--- config.mk ---
export PLATFORM = asap7
export DESIGN_NAME = regfile_mp
export DESIGN_NICKNAME = d
export VERILOG_FILES = /design/src/rtl/regfile_mp.sv
export SDC_FILE = /design/constraint.sdc
export NUM_CORES = 2
export LEC_CHECK = 0
export ABC_AREA = 1
export BUFFER_PORTS_ARGS = -buffer_cell BUFx2_ASAP7_75t_R
export CORE_MARGIN = 1.5
export CORE_UTILIZATION = 48
export CORNER = TC
export DETAILED_ROUTE_END_ITERATION = 8
export PLACE_DENSITY = 0.62
export RECOVER_POWER = 50
export SLEW_MARGIN = 10
export SYNTH_ARGS = -nofsm -noshare
export SYNTH_HDL_FRONTEND = slang
export SYNTH_SLANG_ARGS = --single-unit
--- constraint.sdc ---
# times in ps, capacitances in fF
create_clock -name clk -period 1550 [get_ports clk]
set_input_delay 387.5 -clock clk [delete_from_list [all_inputs] [get_ports clk]]
set_output_delay 387.5 -clock clk [all_outputs]
set_load 1 [all_outputs]
--- src/rtl/regfile_mp.sv ---
// -----------------------------------------------------------------------------
// regfile_mp
//
// Multi-port integer register file for the pipelined core. It has NRD
// combinational read ports and two write ports: port 0 carries ALU writeback
// and port 1 carries load return. A per-register busy scoreboard records
// destinations with an outstanding producer, so decode can stall on RAW
// hazards. With BYPASS set, write data and busy-clear are visible on the read
// ports in the same cycle as the write.
//
// Ports:
//   clk       sole clock, rising edge
//   rst_n     asynchronous active-low reset
//   rd_addr   packed read addresses, port k at [k*AW +: AW]
//   rd_data   packed read data, port k at [k*XLEN +: XLEN]
//   rd_busy   busy flag of the register addressed by each read port
//   wr0_*     write port 0 (ALU writeback): enable, address, data
//   wr1_*     write port 1 (load return): enable, address, data; wins ties
//   rsv_*     reserve (mark busy) a destination register at issue
//   busy_cnt  registered count of busy registers (0..NREG)
// -----------------------------------------------------------------------------
module regfile_mp #(
  parameter int XLEN     = 32,
  parameter int NREG     = 32,
  parameter int NRD      = 2,
  parameter int BYPASS   = 1,
  parameter int ZERO_REG = 1,
  localparam int AW      = $clog2(NREG)
) (
  input  logic                clk,
  input  logic                rst_n,
  input  logic [NRD*AW-1:0]   rd_addr,
  output logic [NRD*XLEN-1:0] rd_data,
  output logic [NRD-1:0]      rd_busy,
  input  logic                wr0_en,
  input  logic [AW-1:0]       wr0_addr,
  input  logic [XLEN-1:0]     wr0_data,
  input  logic                wr1_en,
  input  logic [AW-1:0]       wr1_addr,
  input  logic [XLEN-1:0]     wr1_data,
  input  logic                rsv_en,
  input  logic [AW-1:0]       rsv_addr,
  output logic [AW:0]         busy_cnt
);

  logic [XLEN-1:0] mem_q [NREG];
  logic [NREG-1:0] busy_q;
  logic [NREG-1:0] busy_next;
  logic [NREG-1:0] dec_wr0;
  logic [NREG-1:0] dec_wr1;
  logic [NREG-1:0] dec_rsv;
  logic [AW:0]     cnt_next;
  logic            wr0_eff;
  logic            wr1_eff;
  logic            rsv_eff;

  // With ZERO_REG, any write or reservation aimed at register 0 is simply
  // dropped here, so entry 0 never changes from its reset value of zero and
  // never becomes busy.
  assign wr0_eff = wr0_en && !((ZERO_REG != 0) && (wr0_addr == '0));
  assign wr1_eff = wr1_en && !((ZERO_REG != 0) && (wr1_addr == '0));
  assign rsv_eff = rsv_en && !((ZERO_REG != 0) && (rsv_addr == '0));

  // One-hot decode of each write and reservation target. The next busy
  // vector clears on a write and then sets on a reservation, so a register
  // that is retired and re-issued in the same cycle stays busy.
  always_comb begin
    dec_wr0   = wr0_eff ? (NREG'(1) << wr0_addr) : '0;
    dec_wr1   = wr1_eff ? (NREG'(1) << wr1_addr) : '0;
    dec_rsv   = rsv_eff ? (NREG'(1) << rsv_addr) : '0;
    busy_next = (busy_q & ~(dec_wr0 | dec_wr1)) | dec_rsv;
  end

  // Population count of the next-state busy vector, so the registered count
  // always matches the busy bits it is stored alongside.
  always_comb begin
    cnt_next = '0;
    for (int i = 0; i < NREG; i++) begin
      cnt_next = cnt_next + (AW+1)'(busy_next[i]);
    end
  end

  // Storage array. Port 1 is tested first so it wins a same-address write.
  always_ff @(posedge clk or negedge rst_n) begin
    if (!rst_n) begin
      for (int i = 0; i < NREG; i++) begin
        mem_q[i] <= '0;
      end
    end else begin
      for (int i = 0; i < NREG; i++) begin
        if (dec_wr1[i]) begin
          mem_q[i] <= wr1_data;
        end else if (dec_wr0[i]) begin
          mem_q[i] <= wr0_data;
        end
      end
    end
  end

  // Busy scoreboard and its registered population count.
  always_ff @(posedge clk or negedge rst_n) begin
    if (!rst_n) begin
      busy_q   <= '0;
      busy_cnt <= '0;
    end else begin
      busy_q   <= busy_next;
      busy_cnt <= cnt_next;
    end
  end

  // Read ports. The bypass is gated by rst_n so that writes presented while
  // reset is held cannot leak onto the read ports.
  for (genvar k = 0; k < NRD; k++) begin : g_rd
    logic [AW-1:0] addr;
    logic          hit0;
    logic          hit1;

    assign addr = rd_addr[k*AW +: AW];
    assign hit0 = (BYPASS != 0) && rst_n && wr0_eff && (wr0_addr == addr);
    assign hit1 = (BYPASS != 0) && rst_n && wr1_eff && (wr1_addr == addr);

    assign rd_data[k*XLEN +: XLEN] = hit1 ? wr1_data :
                                     hit0 ? wr0_data : mem_q[addr];
    assign rd_busy[k] = (hit0 || hit1) ? 1'b0 : busy_q[addr];
  end

endmodule

# Word-level counts from Yosys, hierarchy flattened
# Index checks and enable logic that the tools add are counted.
word_totals:
  ff_bits: 1062
  inputBits: 94
  output_inout_bits: 72
op_classes:
  reduce_logical: 49
  n_addsub: 31
  shift: 3
  eq_ne: 4
  magnitude_cmp: 4
  n_bitwise: 6
  n_mux: 83
op_table:
  columns: ["cell", "n"]
  rows:
  - ["$mux W32", 75]
  - ["$bmux W32 S5", 2]
  - ["$add A6 B1 Y6", 26]
  - ["$shl A1 B5 Y32 const A", 3]
  - ["$or A32 B32 Y32", 2]
  - ["$reduce_bool A2 Y1", 32]
  - ["$and A32 B32 Y32", 1]
  - ["$not A32 Y32", 1]
  - ["$eq A5 B5 Y1", 4]
  - ["$logic_not A5 Y1", 3]
  - ["$ge A6 B6 Y1 const B", 2]
  - ["$lt A5 B6 Y1 const B", 2]
  - ["$not A5 Y6", 2]
  - ["$bmux W1 S5", 2]
  - ["$logic_and A1 B1 Y1", 9]
  - ["$add A5 B1 Y6", 1]
  - ["$add A4 B1 Y5", 1]
  - ["$add A3 B1 Y4", 1]
  - ["$mux W1", 4]
  - ["$add A2 B1 Y3", 1]
  - ["$logic_not A1 Y1", 3]
  - ["$add A1 B1 Y2", 1]
  - ["$logic_or A1 B1 Y1", 2]

# Logic depth before layout (Yosys ltp)
logic_depth:
  word_depth: 39
  ltp_mapped: 29

# Least setup slack after synthesis
# OpenSTA, ideal clock, no wires.
synth_timing:
  path_kind: "input-to-reg"
  startpoint: "in wr1_addr[3]"
  endpoint: "reg busy_cnt[3]"
  arrival_time_ps: 1157.6
  cell_stages: 28
  slack_ps: 370.0
  required_time_ps: 1527.6
  path_cell_list: "BUFx3 > NOR2x2 > INVx1 > OAI21x1 > NOR2x1 > AND3x1 > NOR2x1 > BUFx2 > AO32x1 > FAx1 > INVx1 > FAx1 > INVx1 > FAx1 > INVx1 > FAx1 > INVx1 > FAx1 > INVx1 > FAx1 > INVx1 > AND2x2 > FAx1 > INVx1 > FAx1 > INVx1 > OAI21x1 > NAND2x1"
synth_rtl:
  columns: ["element", "line_no", "text"]
  rows:
  - ["start: declaration", "39", "input logic [AW-1:0] wr1_addr,"]
  - ["$logic_not A5 Y1", "61", "assign wr1_eff = wr1_en && !((ZERO_REG != 0) && (wr1_addr == '0));"]
  - ["$logic_not A1 Y1", "61", null]
  - ["$logic_and A1 B1 Y1", "61", null]
  - ["$mux W32 *", "69", "dec_wr1 = wr1_eff ? (NREG'(1) << wr1_addr) : '0;"]
  - ["$or A32 B32 Y32 *", "71", "busy_next = (busy_q & ~(dec_wr0 | dec_wr1)) | dec_rsv;"]
  - ["$not A32 Y32 *", "71", null]
  - ["$and A32 B32 Y32 *", "71", null]
  - ["$or A32 B32 Y32 *", "71", null]
  - ["named net busy_next[9]", "48", "logic [NREG-1:0] busy_next;"]
  - ["$add A6 B1 Y6 * (23 in series)", "79", "cnt_next = cnt_next + (AW+1)'(busy_next[i]);"]
  - ["named net cnt_next[3]", "52", "logic [AW:0] cnt_next;"]
  - ["end signal: assignment", "107", "busy_cnt <= cnt_next;"]
  - ["end: declaration", "43", "output logic [AW:0] busy_cnt"]
# The timed path passes the listed nets; every way through them passes the cells marked *.
# A chain may end at the register's enable or synchronous reset.

# Worst setup path in the final report
layout_timing:
  startpoint: "in rd_addr[5]"
  endpoint: "out rd_data[38]"
layout_via:
  elab_chain_cells: 6
layout_rtl:
  columns: ["element", "line_no", "text"]
  rows:
  - ["start: declaration", "32", "input logic [NRD*AW-1:0] rd_addr,"]
  - ["$not A5 Y6 (not written as such)", "123", "hit0 ? wr0_data : mem_q[addr];"]
  - ["$bmux W32 S5", "123", null]
  - ["$mux W32 (not written as such) (2 in series)", "123", null]
  - ["$mux W32", "123", null]
  - ["$mux W32 *", "122", "assign rd_data[k*XLEN +: XLEN] = hit1 ? wr1_data :"]
  - ["end: declaration", "33", "output logic [NRD*XLEN-1:0] rd_data,"]
# Mark *: on every way between the ends. The rest lies on a longest branch, timed or not. The select of a mux whose other input is x is not followed.

==> impl_metrics.env <==
export IMPL_path_max_fanout=85
export IMPL_areaGrowthSynthToFinish_pct=4.72
export IMPL_worstPathRequired_ps=1163
export IMPL_p_total_mw=3.07
export IMPL_io_pins=166
export IMPL_tightest_slew_ps=599
export IMPL_hold_viol_final=0
export IMPL_swShare=0.357
export IMPL_power_frac_clock=0.260
export IMPL_final_cell_area_um2=1160
export IMPL_overflow=0
export IMPL_dp_cells=9947
export IMPL_final_instance_count_excl_fill=10100
export IMPL_hold_path_class="reg2reg"
export IMPL_finalSetupTns_ps=0
export IMPL_drc=0
export IMPL_final_core_util=0.506
export IMPL_die_w_um=51.1
export IMPL_cts_repair_resized=0
export IMPL_grt_pass1_vias=84000
export IMPL_netlist_area_um2=1110
export IMPL_synth_flop_cell="DFFASRHQNx1"
export IMPL_yosysWarnings=1
export IMPL_layout_min_cycle_time_ps=1327
export IMPL_drtIter0Drc=3761
export IMPL_diodes=0
export IMPL_cts_hold_buf=0
export IMPL_grt_pass1_wl_um=62200
export IMPL_routed_wirelength_um=46900
export IMPL_finalMaxSlewViolations=748
export IMPL_floorplan_initialDensity=0.483
export IMPL_die_area_um2=2610
export IMPL_finalCritPeriodShare=0.856
export IMPL_yosysMostFrequentCell="AO21x1"
export IMPL_die_height_um=51.1
export IMPL_core_area_um2=2290
export IMPL_synth_top_cell_area_share=0.352
export IMPL_p_leak_nw=781
export IMPL_violations="capacitance limit, slew limit"
export IMPL_fmax_mhz=754
export IMPL_drive_gt1_frac=0.0982
export IMPL_critPathKind="in2out"
export IMPL_pwr_share_seq=0.385
export IMPL_synth_distinct_cells=38
export IMPL_antenna_left=0
export IMPL_rsz0062_at_grt="false"
export IMPL_synth_largest_area_cell="DFFASRHQNx1"
export IMPL_slowest_stage="INVx8"
export IMPL_arrival_ps=940
export IMPL_vdd_drop_max_mv=2.71
export IMPL_grt_usage=0.205
export IMPL_cts_root_buf="BUFx16f"
export IMPL_fin_nets=9697
export IMPL_timing_final_ws_setup_ps=223
export IMPL_worst_path_buf_inv=4
export IMPL_intPower_mw=1.97
export IMPL_synthTopCellsByArea="DFFASRHQNx1 (35%), AO21x1 (24%), BUFx2 (6.8%)"
export IMPL_crit_top_cell="AO21x1"
export IMPL_cp_start_kind="input port"
export IMPL_placementRows=177
export IMPL_dp_hpwl_um=27400
export IMPL_clockBufferDepth=3
export IMPL_pre_cts_ws_ps=242
export IMPL_viasPerCell=10.3
export IMPL_placed_area_um2=1130
export IMPL_yosysSeqAreaShare=0.352
export IMPL_status="finished, violations left"
export IMPL_maxSlewHeadroom=-0.873
export IMPL_crit_family="buffers and inverters"
export IMPL_grt_max_degree=131
export IMPL_hold_slack_ps=59.0
export IMPL_cts_tree="built"
export IMPL_power_frac_comb=0.355
export IMPL_cts_buffers=66
export IMPL_cp_depth=11
export IMPL_h_tree_depth=3
export IMPL_gp_congestion=0.640
export IMPL_first_pass_iters=6
export IMPL_holdPathStages=1
export IMPL_async_flop_share=1.00
export IMPL_cpPeakStageDelay_ps=68
export IMPL_cts_sinks=1029
export IMPL_vias=104000
export IMPL_finalSetupViolCount=0
export IMPL_p_switching_mw=1.09
export IMPL_clkTransAtPathRegs_ps=16
export IMPL_crit_path_end_kind="output pin"
export IMPL_post_drt_wl_per_cell_um=4.66
export IMPL_synth_common_cells="AO21x1 (3077), BUFx2 (1030), DFFASRHQNx1 (1029)"
export IMPL_syn_avg_cell_area_um2=0.121
export IMPL_clk_latency_ps=101
export IMPL_skew_ps=6.36
export IMPL_syn_inst=9141
export IMPL_port_buffers=165
export IMPL_cts_setup_buffers=0
export IMPL_crit_path_cell_trace="BUFx8 > INVx8 > BUFx6f > AO21x1 > AO21x1 > AO21x1 > AO21x1 > AO21x1 > AO21x1 > NAND2x1 > BUFx2"
export IMPL_ff2ff_path_depth=21
export IMPL_synth_seq_cells=1029
export IMPL_drv_cap=3
export IMPL_pwr_density_cell_nw_per_um2=2640
-- placed cells by master (no fill, tap or decap), types with 3 or more instances in the layout --
cell type,instances
OA211x2,25
AOI211x1,4
AND3x1,791
AND4x1,6
TIEHIx1,1029
INVx5,3
BUFx2,207
DFFASRHQNx1,1029
FAx1,23
OAI21x1,178
AO32x1,115
BUFx16f,11
XOR2x2,23
OA22x2,4
BUFx6f,37
AOI21x1,10
AND2x2,131
NOR3x1,7
OR3x1,106
NOR2x1,606
AOI22x1,10
INVx1,731
AO221x1,470
OA21x2,236
NAND2x1,399
INVx4,5
AOI221x1,66
INVx2,14
BUFx10,16
OAI22x1,18
AO21x1,3076
INVx3,14
BUFx24,62
BUFx3,132
OR5x1,5
BUFx8,15
-- worst reg2reg max path, stage delays in order, from the launching register on --
cell and delay (ps):
DFFASRHQNx1 73, INVx1 15, AO32x1 34, FAx1 53, INVx1 18, FAx1 68
INVx1 23, FAx1 46, INVx1 22, FAx1 45, INVx1 19, FAx1 46
INVx1 20, FAx1 41, INVx1 19, AND2x2 25, FAx1 24, INVx1 23
FAx1 29, INVx1 26, OAI21x1 17, NAND2x1 15
-- kinds of logic (layout without fill, tap and decap cells) --
| kind of cell | after synthesis | after routing | synth area share |
|---|---|---|---|
| other | 1 | 1029 | 0.0000395 |
| XOR/XNOR | 24 | 24 | 0.00347 |
| AO/OA/AOI/OAI | 4213 | 4213 | 0.378 |
| adder cells (fa/ha/maj) | 24 | 24 | 0.00435 |
| AND/OR/NAND/NOR | 2055 | 2055 | 0.163 |
| flip-flops | 1029 | 1029 | 0.352 |
| buffers and inverters | 1795 | 1253 | 0.0989 |
-- worst paths after layout --
check / from / to / slack, ps
setup / recovery: rd_addr[5] / rd_data[38] / 223
min in group asynchronous: rst_n / mem_q[363] / 296
hold reg to reg: mem_q[231] / mem_q[231] / 59
setup reg to reg: busy_q[9] / busy_cnt[3] / 829
hold / removal: mem_q[231] / mem_q[231] / 59
max in group asynchronous: rst_n / mem_q[636] / 534
-- flip-flops by register name, indices dropped and copies added, names as in the netlist --
register and cells:
busy_q 31, mem_q 992, busy_cnt 6
-- per-layer routing --
| layer | wire (µm) | track usage | vias up |
|---|---|---|---|
| M1 | - | - | 32000 |
| M6 | 67 | 0.00115 | 38 |
| M7 | 76 | 0.00279 | - |
| M4 | 9410 | 0.0963 | 1657 |
| M5 | 2730 | 0.0691 | 89 |
| M3 | 21400 | 0.400 | 13300 |
| M2 | 13200 | 0.442 | 56500 |
-- power by group through the flow --
stage	Clock, mW	Sequential [mW]	Combinational [mW]
finish	0.798	1.18	1.09
global route	0.814	1.19	1.13
CTS	0.790	1.18	1.07
detailed placement	0	1.19	1.06
global placement	0	1.19	1.06
floorplan	0	1.16	0.913
-- area by class of cell --
class / instances / area [µm²]
flip-flops and latches: 1029 / 390
clock buffers: 96 / 32.9
clock inverters: 19 / 2.10
repair buffers: 386 / 35.9
inverters: 752 / 33.4
multi-input cells: 6316 / 608
tie cells: 1029 / 45.0
well taps: 443 / 12.9
fillers: 12200 / 1130
Power figures use the tool's default switching activity.
